===== src/rtl/osc_pkg.sv =====
// Shared definitions for the oscilloscope acquisition path: the frame
// sequencer states, trigger slope encoding and timebase select width.
package osc_pkg;

   typedef enum logic [2:0] {
      ST_IDLE,
      ST_PRE,
      ST_ARM,
      ST_POST,
      ST_HOLD
   } acq_state_t;

   localparam logic SLOPE_RISE = 1'b0;
   localparam logic SLOPE_FALL = 1'b1;

   // time_div selects a sample period of 2^time_div clocks
   localparam int TDIV_W = 2;

endpackage


===== src/rtl/acq_timebase.sv =====
// Sample-rate clock-enable generator. Latches the timebase select on load
// and emits a one-cycle tick every 2^tdl enabled cycles; the divider holds
// its value while disabled. Also used by the display sweep logic.
module acq_timebase
   import osc_pkg::*;
(
   input  logic              clk_in,
   input  logic              rst,
   input  logic              i_load,
   input  logic              i_en,
   input  logic [TDIV_W-1:0] i_tdiv,
   output logic              o_tick
);

   localparam int CNT_W = (2 ** TDIV_W) - 1;

   logic [TDIV_W-1:0] r_tdl;
   logic [CNT_W-1:0]  r_div_cnt;
   logic [CNT_W-1:0]  w_top;

   assign w_top  = CNT_W'((32'd1 << r_tdl) - 32'd1);
   assign o_tick = i_en && (r_div_cnt == w_top);

   // Latch the divide ratio on frame entry and run the divider while enabled
   always_ff @(posedge clk_in) begin
      if (rst) begin
         r_tdl     <= '0;
         r_div_cnt <= '0;
      end else if (i_load) begin
         r_tdl     <= i_tdiv;
         r_div_cnt <= '0;
      end else if (i_en) begin
         if (r_div_cnt == w_top) begin
            r_div_cnt <= '0;
         end else begin
            r_div_cnt <= r_div_cnt + CNT_W'(1);
         end
      end
   end

endmodule


===== src/rtl/acq_controller.sv =====
// Oscilloscope frame sequencer: pre-trigger fill, trigger search with
// optional auto trigger, post-trigger fill and hand-off to the display
// reader. Writes one sample per timebase tick into the circular sample RAM.
module acq_controller
   import osc_pkg::*;
#(
   parameter int DW      = 8,
   parameter int AW      = 9,
   parameter int PRE     = 128,
   parameter int AUTO_TO = 4096
)(
   input  logic              clk_in,
   input  logic              rst,
   input  logic [TDIV_W-1:0] time_div,
   input  logic              run,
   input  logic              single,
   input  logic              abort,
   input  logic [DW-1:0]     trig_level,
   input  logic              trig_slope,
   input  logic [DW-1:0]     adc_data,
   output logic              wr_en,
   output logic [AW-1:0]     wr_addr,
   output logic [DW-1:0]     wr_data,
   output logic [AW-1:0]     trig_addr,
   output logic [AW-1:0]     start_addr,
   output logic              auto_trig,
   output logic              busy,
   output logic              frame_ready,
   input  logic              frame_ack
);

   localparam int DEPTH = 2 ** AW;
   localparam int CW    = 32;

   acq_state_t    r_state;
   logic [AW-1:0] r_ptr;
   logic [CW-1:0] r_cnt;
   logic          r_last;
   logic [DW-1:0] r_prev;
   logic          r_wr_en;
   logic [AW-1:0] r_wr_addr;
   logic [DW-1:0] r_wr_data;
   logic [AW-1:0] r_trig_addr;
   logic [AW-1:0] r_start_addr;
   logic          r_auto_trig;
   logic          r_frame_ready;

   logic w_active;
   logic w_load;
   logic w_tick;
   logic w_cap;
   logic w_hit;
   logic w_force;

   // Threshold crossing; equality counts only on the current-sample side
   function automatic logic trig_hit(input logic [DW-1:0] prev,
                                     input logic [DW-1:0] cur,
                                     input logic [DW-1:0] level,
                                     input logic          slope);
      if (slope == SLOPE_FALL) begin
         return (prev > level) && (cur <= level);
      end
      return (prev < level) && (cur >= level);
   endfunction

   assign w_active = (r_state == ST_PRE) || (r_state == ST_ARM) || (r_state == ST_POST);

   // A new frame starts from IDLE, or straight from HOLD when run is still set
   assign w_load = !abort &&
                   (((r_state == ST_IDLE) && (run || single)) ||
                    ((r_state == ST_HOLD) && frame_ack && r_frame_ready && run));

   // Once the last post-trigger sample is taken, further ticks are dropped
   assign w_cap   = w_tick && !((r_state == ST_POST) && r_last);
   assign w_hit   = trig_hit(r_prev, adc_data, trig_level, trig_slope);
   assign w_force = (AUTO_TO != 0) && (r_cnt == CW'(AUTO_TO - 1));

   acq_timebase u_timebase (
      .clk_in (clk_in),
      .rst    (rst),
      .i_load (w_load),
      .i_en   (w_active),
      .i_tdiv (time_div),
      .o_tick (w_tick)
   );

   // Frame sequencer with registered RAM write port and frame results
   always_ff @(posedge clk_in) begin
      if (rst) begin
         r_state       <= ST_IDLE;
         r_ptr         <= '0;
         r_cnt         <= '0;
         r_last        <= 1'b0;
         r_prev        <= '0;
         r_wr_en       <= 1'b0;
         r_wr_addr     <= '0;
         r_wr_data     <= '0;
         r_trig_addr   <= '0;
         r_start_addr  <= '0;
         r_auto_trig   <= 1'b0;
         r_frame_ready <= 1'b0;
      end else begin
         r_wr_en <= 1'b0;
         if (w_cap && !abort) begin
            r_wr_en   <= 1'b1;
            r_wr_addr <= r_ptr;
            r_wr_data <= adc_data;
            r_prev    <= adc_data;
            r_ptr     <= r_ptr + AW'(1);
         end
         if (abort) begin
            r_state       <= ST_IDLE;
            r_frame_ready <= 1'b0;
            r_last        <= 1'b0;
         end else begin
            case (r_state)
               ST_IDLE: begin
                  if (run || single) begin
                     r_state <= ST_PRE;
                     r_ptr   <= '0;
                     r_cnt   <= '0;
                     r_last  <= 1'b0;
                  end
               end
               ST_PRE: begin
                  if (w_cap) begin
                     if (r_cnt == CW'(PRE - 1)) begin
                        r_state <= ST_ARM;
                        r_cnt   <= '0;
                     end else begin
                        r_cnt <= r_cnt + CW'(1);
                     end
                  end
               end
               ST_ARM: begin
                  if (w_cap) begin
                     if (w_hit || w_force) begin
                        r_state      <= ST_POST;
                        r_cnt        <= '0;
                        r_trig_addr  <= r_ptr;
                        r_start_addr <= r_ptr - AW'(PRE);
                        r_auto_trig  <= !w_hit;
                     end else begin
                        r_cnt <= r_cnt + CW'(1);
                     end
                  end
               end
               ST_POST: begin
                  if (r_last) begin
                     r_state       <= ST_HOLD;
                     r_frame_ready <= 1'b1;
                     r_last        <= 1'b0;
                  end else if (w_cap) begin
                     if (r_cnt == CW'(DEPTH - PRE - 2)) begin
                        r_last <= 1'b1;
                     end else begin
                        r_cnt <= r_cnt + CW'(1);
                     end
                  end
               end
               ST_HOLD: begin
                  if (frame_ack && r_frame_ready) begin
                     r_frame_ready <= 1'b0;
                     if (run) begin
                        r_state <= ST_PRE;
                        r_ptr   <= '0;
                        r_cnt   <= '0;
                     end else begin
                        r_state <= ST_IDLE;
                     end
                  end
               end
               default: r_state <= ST_IDLE;
            endcase
         end
      end
   end

   assign wr_en       = r_wr_en;
   assign wr_addr     = r_wr_addr;
   assign wr_data     = r_wr_data;
   assign trig_addr   = r_trig_addr;
   assign start_addr  = r_start_addr;
   assign auto_trig   = r_auto_trig;
   assign busy        = w_active;
   assign frame_ready = r_frame_ready;

endmodule


===== config.mk =====
export PLATFORM = asap7
export DESIGN_NAME = acq_controller
export DESIGN_NICKNAME = d
export VERILOG_FILES = /design/src/rtl/osc_pkg.sv /design/src/rtl/acq_timebase.sv /design/src/rtl/acq_controller.sv
export SDC_FILE = /design/constraint.sdc
export NUM_CORES = 1
export LEC_CHECK = 0
export ABC_CLOCK_PERIOD_IN_PS = 565
export BUFFER_PORTS_ARGS = -buffer_cell BUFx2_ASAP7_75t_R
export CORE_AREA = 2 2 14.9 12.5
export CORNER = TC
export DETAILED_ROUTE_END_ITERATION = 8
export DIE_AREA = 0 0 16.9 14.5
export HOLD_SLACK_MARGIN = 6.0
export PLACE_DENSITY_LB_ADDON = 0.05
export SYNTH_ARGS = -nofsm -noshare
export SYNTH_HDL_FRONTEND = slang
export SYNTH_HIERARCHICAL = 1
export SYNTH_MINIMUM_KEEP_SIZE = 0
export SYNTH_SLANG_ARGS = --single-unit

===== constraint.sdc =====
# times in ps, capacitances in fF
create_clock -name clk_in -period 565 [get_ports clk_in]
set_input_delay 56.5 -clock clk_in [delete_from_list [all_inputs] [get_ports clk_in]]
set_output_delay 56.5 -clock clk_in [all_outputs]
set_load 0.5 [all_outputs]

==> impl_metrics.ini, run 1 <==
[outcome]
status = finished clean

[finish]
num_antenna_cells = 0
fillers = 725
final_util_pct = 59.7
fin_cells = 721
design_area_um2 = 78.4
syn2layout_area_growth_pct = 9.85
fin_nets = 665
drive_gt1_share_pct = 31.0

[worst_setup_path]
crit_type = flip-flop to flip-flop
path_depth = 14
cpPeakStageDelay_ps = 61
path_cells = NAND2x1 -> AND2x2 -> INVx1 -> OR4x1 -> AND3x2 -> INVx2 -> INVx1 -> OA211x2 -> OR5x1 -> AO31x2 -> BUFx3 -> NOR3x1 -> AND3x1 -> AO32x1
cp.arrival_ps = 569
path_common_cell = INVx1
cp_max_fo = 18
reg2reg_depth = 14
critPathSlowestCell = DFFHQNx1
required_ps = 619
critPathTopFamily = simple AND/OR/NAND/NOR gates
end_kind = flip-flop
critPathLaunchType = flip-flop
path_buf_inv = 4

[logic_synthesis]
syn_nets = 621
ys_warn_count = 33
syn_inst = 596
synth_top_cells_by_area = DFFHQNx1, INVx1, OA211x2
post-synth-top-count-cell = INVx1
synth_common_cells = INVx1, DFFHQNx1, OR3x1
synthesis.area_um2 = 71.4
synth_seq_area_share_pct = 33.1
synth_ff_type = DFFHQNx1
async_flop_share_pct = 0
synthDominantCellAreaShare_pct = 33.1
synth-seq-cells = 81
synth_top_area_cell = DFFHQNx1
syn_avg_cell_area_um2 = 0.120
synth_cell_type_count = 41

[cts]
cts_resized = 0
cts.sink_count = 81
insertion_delay_ps = 68
holdBufCountCts = 0
clk_path_buf_depth = 2
htreeDepth = 3
cts_buffers = 9
root_buffer = BUFx4
cts_setup_buffers = 0
clkSlewWorstSetupHoldPaths_ps = 29
cts_tree = built

[route]
drc_errors = 0
first_pass_iters = 4
vias_per_cell = 7.47
drt_iter0_markers = 155
ant_nets = 0
vias = 5384
post_drt_wl_per_cell_um = 1.98
drt_wl_total_mm = 1.43

[global_route]
grt_pass1_wl_mm = 2.29
grt_usage_pct = 6.99
grt_max_degree = 37
first_global_vias = 4913
grt-ovfl-total = 0

[timing]
setup_viol = 0
skew_ps = 5.85
finalHoldViolCount = 0
tns_ps = 0
final.min_clock_period_ps = 514
rsz0062_at_grt = no
worst_pin_slew_ps = 138
drv_slew = 0
hold_slack_ps = 21.5
setup_ws_ps = 50.6
relSlewSlack_pct = 56.8
fmax_ghz = 1.94
fin_crit_sh_pct = 91.0

[placed_design]
routabilityCongestion = 0.560
placedCellCount = 705
dpl.hpwl_mm = 1.06
place.port_buffers = 63
dp_slack_ps = 55.1
dpl_cell_area_um2 = 76.0

[worst_hold_path]
hold_path_depth = 4
hp-class = input pin to flip-flop

[floorplanning]
start_util_pct = 54.3
die_w_um = 16.9
dieArea_um2 = 245
core_area_um2 = 131
io_pins = 64
rows = 38
die_y_um = 14.5

[power_and_ir_drop]
max-vdd-ir-drop_v = 0.00181
p_per_area_mw_per_mm2 = 5150
finalPower_uw = 404
cellLeakagePower_nw = 73.2

[job]
maxCapViolCount = 0
-- placed cells by master, fill, tap and decap left out, drive strengths merged, types with 3 or more instances in the layout --
| cell | synthesis | layout |
|---|---|---|
| OR4 | 35 | 35 |
| NOR2 | 28 | 28 |
| INV | 100 | 104 |
| OR5 | 10 | 10 |
| XNOR2 | 20 | 20 |
| AND4 | 9 | 9 |
| AOI22 | 3 | 3 |
| AND3 | 23 | 23 |
| OR2 | 10 | 10 |
| OAI22 | 3 | 3 |
| AND5 | 8 | 8 |
| AND2 | 14 | 14 |
| DFFHQN | 81 | 81 |
| OAI21 | 19 | 19 |
| OA21 | 15 | 15 |
| OR3 | 42 | 42 |
| AOI221 | 3 | 3 |
| AO22 | 4 | 4 |
| OA22 | 3 | 3 |
| BUF | 42 | 87 |
| OA211 | 33 | 33 |
| AOI21 | 6 | 6 |
| AO221 | 3 | 3 |
| NAND2 | 31 | 31 |
| AO32 | 8 | 8 |
| AO21 | 30 | 30 |
| AO31 | 4 | 4 |
-- cell type report --
cell class / count / area, um2 / share of cell area [%]
multi-input cells: 373 / 40.2 / 51.2
flip-flops and latches: 81 / 23.6 / 30.1
repair buffers: 75 / 5.64 / 7.20
inverters: 100 / 4.39 / 5.60
well taps: 76 / 2.22 / 2.83
clock buffers: 12 / 1.91 / 2.44
clock inverters: 4 / 0.452 / 0.577
-- state kept, by name (all words and copies together) (netlist names) --
| name | cells |
|---|---|
| wr_data | 8 |
| r_state | 3 |
| trig_addr | 9 |
| u_timebase/r_tdl | 2 |
| r_ptr | 9 |
| r_cnt | 32 |
| wr_addr | 9 |
| frame_ready | 1 |
| auto_trig | 1 |
| r_last | 1 |
| start_addr | 2 |
| wr_en | 1 |
| u_timebase/r_div_cnt | 3 |
-- worst min-delay path: cells and delay by family --
kind                   cells  cell delay, ps
and+or+nand+nor            2              17
AOI/OAI and AO/OA          1              17
buffers and inverters      1              15
-- final timing paths --
kind / startpoint / end / slack [ps]
setup / recovery: r_state[0] / r_cnt[11] / 51
setup reg to reg: r_state[0] / r_cnt[11] / 51
hold reg to reg: r_cnt[17] / r_cnt[17] / 57
hold / removal: time_div[1] / u_timebase/r_tdl[1] / 22
-- report_power, final --
part,total (mW),switching (mW),internal [mW]
combinational,0.0809,0.0450,0.0359
sequential,0.183,0.00485,0.178
clock,0.140,0.0680,0.0719
total,0.404,0.118,0.286
-- kinds of logic after synthesis --
| group | synth area share, % |
|---|---|
| compound gates | 23.2 |
| flops | 33.1 |
| buf+inv | 10.6 |
| xor+xnor | 4.97 |
| simple gates | 28.1 |
-- per-layer routing --
layer  track usage (%)  vias up  wire length [um]
M1                   -     2166                 -
M2                16.9     2881               613
M3                13.0      296               649
M4                2.77       41               123
M5                1.52        0                40
M6                   0        0                 0
M7                   0        -                 0
No activity file was read; power rests on OpenSTA's default activity.
==> run 2, diff against run 1 <==
CORE_AREA = 2 2 14.8 12.5   (was 2 2 14.9 12.5)
DIE_AREA = 0 0 16.8 14.5   (was 0 0 16.9 14.5)
PLACE_DENSITY = 0.77   (was default)
PLACE_DENSITY_LB_ADDON = default   (was 0.05)
SYNTH_HIERARCHICAL = default   (was 1)
SYNTH_MINIMUM_KEEP_SIZE = default   (was 0)
==> impl_metrics.ini, run 2 <==
[finish]
syn2layout_area_growth_pct = 9.92
fin_cells = 681
most-common-layout-cells = DFFHQNx1, INVx1, BUFx2
fin_nets = 625
drive_gt1_share_pct = 34.0
layout_commonest_cell = DFFHQNx1
largest_reg_flops = 32
largest-register = r_cnt
num_antenna_cells = 0
design_area_um2 = 77.9

[timing]
final.min_clock_period_ps = 471
worst_pin_slew_ps = 191
fin_crit_sh_pct = 83.3
finalHoldViolCount = 0
setup_ws_ps = 94.4
hold_slack_ps = 20.6
relSlewSlack_pct = 40.2
drv_slew = 0
rsz0062_at_grt = no
skew_ps = 4.36
tns_ps = 0
setup_viol = 0
fmax_ghz = 2.12

[worst_hold_path]
hp-class = input pin to flip-flop
hold_end = u_timebase.r_tdl[1]
hold_path_depth = 2
hp-start = time_div[1]

[placed_design]
routabilityCongestion = 0.594
placedCellCount = 665
dpl.hpwl_um = 987
place.port_buffers = 63
dpl_cell_area_um2 = 75.4
dp_slack_ps = 97.5

[global_route]
grt_max_degree = 37
grt-ovfl-total = 0
first_global_vias = 4557
grt_usage_pct = 6.64
grt_pass1_wl_mm = 2.16

[worst_setup_path]
reg2reg_depth = 9
r2r-start = r_cnt[1]
cp_max_fo = 6
end_kind = flip-flop
r2r_setup_slack_ps = 94
required_ps = 617
cp.arrival_ps = 523
rr_endpoint = r_cnt[31]
critPathLaunchType = flip-flop
crit_type = flip-flop to flip-flop

[cts]
insertion_delay_ps = 65
clk_path_buf_depth = 2
clkSlewWorstSetupHoldPaths_ps = 27
cts_setup_buffers = 0
cts.sink_count = 81
root_buffer = BUFx4
cts_tree = built
holdBufCountCts = 0
cts_buffers = 9
cts_resized = 0
htreeDepth = 3

[logic_synthesis]
synth_seq_area_share_pct = 33.3
synth_common_cells = DFFHQNx1, INVx1, NAND2x1
synth_compound_area_share_pct = 24.5
syn_inst = 558
synth_comb_area_leader = simple AND/OR/NAND/NOR gates
synthAdderAreaFrac_pct = 0.370
syn_nets = 583
synthesis.area_um2 = 70.9
synth-seq-cells = 81
syn_avg_cell_area_um2 = 0.127
synthDominantCellAreaShare_pct = 33.3
post-synth-top-count-cell = DFFHQNx1
synth_cell_type_count = 38
synthSimpleGateAreaFrac_pct = 27.8
synth_top_cells_by_area = DFFHQNx1, NAND2x1, OA31x2
synth_top_area_cell = DFFHQNx1
async_flop_share_pct = 0
ys_warn_count = 1
synth_ff_type = DFFHQNx1
synthXorXnorAreaFrac_pct = 5.45

[power_and_ir_drop]
max-vdd-ir-drop_v = 0.00265
p_per_area_mw_per_mm2 = 8080
cellLeakagePower_nw = 70.1

[route]
vias = 4989
drt_iter0_markers = 140
post_drt_wl_per_cell_um = 1.96
vias_per_cell = 7.33
ant_nets = 0
drt_wl_total_mm = 1.33
first_pass_iters = 4
drc_errors = 0

[floorplanning]
rows = 38
core_area_um2 = 131
die_y_um = 14.5
io_pins = 64
start_util_pct = 54.2
die_w_um = 16.8
dieArea_um2 = 244

[outcome]
status = finished clean

[job]
maxCapViolCount = 0
-- run 2: cell types whose count changed in the layout (fill, tap and decap cells not counted), sizes merged, moves of 16 or more --
cell,previous run,this run
OAI22,3,21
OR4,35,10
OA31,2,20
AO21,30,14
NAND2,31,62
INV,104,79
-- run 2: worst max path at each step --
| stage | to | cells past startpoint | start |
|---|---|---|---|
| 6_report | r_cnt[31] | 9 | r_cnt[1] |
| 2_1_floorplan | r_cnt[31] | 9 | r_cnt[1] |
| 5_1_grt | r_cnt[31] | 9 | r_cnt[1] |
| 3_3_place_gp | r_cnt[31] | 9 | r_cnt[1] |
| 4_1_cts | r_cnt[31] | 9 | r_cnt[1] |
| 3_5_place_dp | r_cnt[31] | 9 | r_cnt[1] |
-- run 2: cells by family (layout without fill, tap and decap cells) --
logic type,count (synthesis),in the layout
AO/OA/AOI/OAI,125,125
XOR/XNOR,24,24
adder cells (fa/ha/maj),2,2
buffers and inverters,113,160
flip-flops,81,81
AND/OR/NAND/NOR,213,213
-- run 2: where the power goes --
group / leakage [nW] / internal [mW] / switching [mW]
sequential: 17.8 / 0.204 / 0.0236
combinational: 48.8 / 0.121 / 0.134
clock: 3.54 / 0.0841 / 0.0628
total: 70.1 / 0.409 / 0.220
-- run 2: cell type report --
class                      instances  area, um2
tap                               76       2.22
clock inverter                     2      0.219
inverter                          77       3.37
clock buffer                      14       2.32
fill                             648       52.9
timing repair buffer              67       5.00
multi-input combinational        364       41.2
sequential                        81       23.6
-- run 2: per-stage QoR --
stage / utilization (%) / total power, mW
finish: 59.6 / 0.630
global route: 59.6 / 0.652
CTS: 59.6 / 0.632
detailed placement: 57.6 / 0.491
global placement: 57.6 / 0.487
floorplan: - / 0.455
-- run 2: critical path, stage by stage, from the launching register on --
cell      delay (ps)
DFFHQNx1          76
OR3x1             52
OR3x2             51
OR5x1             66
OR3x2             49
OR2x2             31
OR4x1             45
OR4x1             45
XNOR2x1           28
NOR2x2            11
-- run 2: routing by layer --
metal / track usage [%] / wire length, um / vias up
M1: - / - / 2001
M4: 1.61 / 117 / 48
M3: 12.3 / 609 / 257
M6: 0 / 0 / 0
M7: 0 / 0 / -
M2: 16.3 / 564 / 2683
M5: 2.13 / 41 / 0
==> run 3, diff against run 2 <==
ABC_CLOCK_PERIOD_IN_PS = 452   (was 565)
clock period = 452 ps   (was 565 ps; I/O delays follow)
==> impl_metrics.ini, run 3 (synthesis results as in run 2) <==
[outcome]
status = finished clean

[global_route]
m2_usage_pct = 16.5
grt_max_degree = 36
grtUsagem3_pct = 12.9
first_global_vias = 4673
grt-busiest-layer = M2
grt-ovfl-total = 0
grt_pass1_wl_mm = 2.23
grt_usage_pct = 6.83
grtUsagem4_pct = 2.33

[power_and_ir_drop]
p_per_area_mw_per_mm2 = 9780
max-vdd-ir-drop_v = 0.00272
cellLeakagePower_nw = 72.1

[worst_setup_path]
required_ps = 503
path_buf_inv = 1
cpPeakStageDelay_ps = 70
critPathTopFamily = compound AO/OA/AOI/OAI gates
path_cells = XNOR2x2 -> OR3x1 -> OR3x1 -> OAI21x1 -> AOI211x1 -> AOI21x1 -> AOI211x1 -> BUFx6f -> AO21x1 -> OAI21x1
critPathLaunchType = flip-flop
end_kind = flip-flop
cp_max_fo = 31
cp.arrival_ps = 482
critPathSlowestCell = DFFHQNx1
crit_type = flip-flop to flip-flop

[route]
wl_m3_um = 640
drt_wl_total_mm = 1.39
vias_per_cell = 7.29
post_drt_wl_per_cell_um = 2.00
drc_errors = 0
first_pass_iters = 4
ant_nets = 0
wl_m2_um = 586
drt_iter0_markers = 120
dr_wl_m4_um = 123
vias = 5068

[finish]
syn2layout_area_growth_pct = 11.1
final_util_pct = 60.2
largest_reg_flops = 32
largest-register = r_cnt
fin_nets = 639
most-common-layout-cells = DFFHQNx1, INVx1, BUFx2
num_antenna_cells = 0
drive_gt1_share_pct = 35.5
layout_commonest_cell = DFFHQNx1
fin_cells = 695

[timing]
drv_slew = 0
tns_ps = 0
fmax_ghz = 2.32
finalHoldViolCount = 0
final.min_clock_period_ps = 431
skew_ps = 4.31
relSlewSlack_pct = 62.5
worst_pin_slew_ps = 120
setup_viol = 0
hold_slack_ps = 10.2
fin_crit_sh_pct = 95.4
rsz0062_at_grt = no

[placed_design]
dpl.hpwl_mm = 1.03
place.port_buffers = 63
routabilityCongestion = 0.590
placedCellCount = 679

[floorplanning]
start_util_pct = 54.2
die_w_um = 16.8
die_y_um = 14.5
dieArea_um2 = 244
io_pins = 64
rows = 38
core_area_um2 = 131

[cts]
cts_setup_buffers = 0
cts_tree = built
root_buffer = BUFx4
holdBufCountCts = 0
htreeDepth = 3
cts_resized = 0
cts_buffers = 9
clk_path_buf_depth = 2
clkSlewWorstSetupHoldPaths_ps = 25
insertion_delay_ps = 65
cts.sink_count = 81

[job]
maxCapViolCount = 0

[worst_hold_path]
hp-class = input pin to flip-flop
==> run 3: cell count changes in the layout (fill, tap and decap cells not counted), sizes merged <==
| cell | previous run | this run |
|---|---|---|
| INV | 79 | 78 |
| BUF | 81 | 96 |
==> run 3: layout make-up <==
| class | count | area [um2] |
|---|---|---|
| Timing Repair Buffer | 81 | 6.23 |
| Tap cell | 76 | 2.22 |
| Multi-Input combinational cell | 364 | 41.2 |
| Sequential cell | 81 | 23.6 |
| Clock inverter | 1 | 0.102 |
| Fill cell | 689 | 52.0 |
| Clock buffer | 15 | 2.06 |
| Inverter | 77 | 3.37 |
==> run 3: worst paths after layout <==
kind	cells past startpoint	endpoint	startpoint	slack [ps]
setup / recovery	10	r_cnt[15]	wr_data[7]	21
hold / removal	2	u_timebase.r_tdl[1]	time_div[1]	10
setup reg to reg	10	r_cnt[15]	wr_data[7]	21
hold reg to reg	1	r_cnt[6]	r_cnt[6]	58
==> run 3: per-layer routing <==
layer  up-vias  part of all wire [%]
M5           0                   2.7
M6           0                     0
M1        2029                     -
M3         265                    46
M4          41                   8.9
M7           -                     0
M2        2733                    42
==> run 3: stage by stage <==
stage | instance area (um2) | total power [mW] | worst slack [ps]
floorplan | 70.9 | 0.568 | 7.20
finish | 78.7 | 0.770 | 20.7
detailed placement | 76.6 | 0.618 | 33.3
global route | 78.7 | 0.797 | 9.19
CTS | 78.7 | 0.772 | 32.8
global placement | 76.6 | 0.613 | 38.6
==> run 3: report_power, final <==
group | switching (mW) | leakage [nW] | internal, mW | total (mW)
clock network | 0.0742 | 2.87 | 0.0873 | 0.162
logic | 0.172 | 51.4 | 0.154 | 0.326
registers | 0.0269 | 17.8 | 0.255 | 0.282
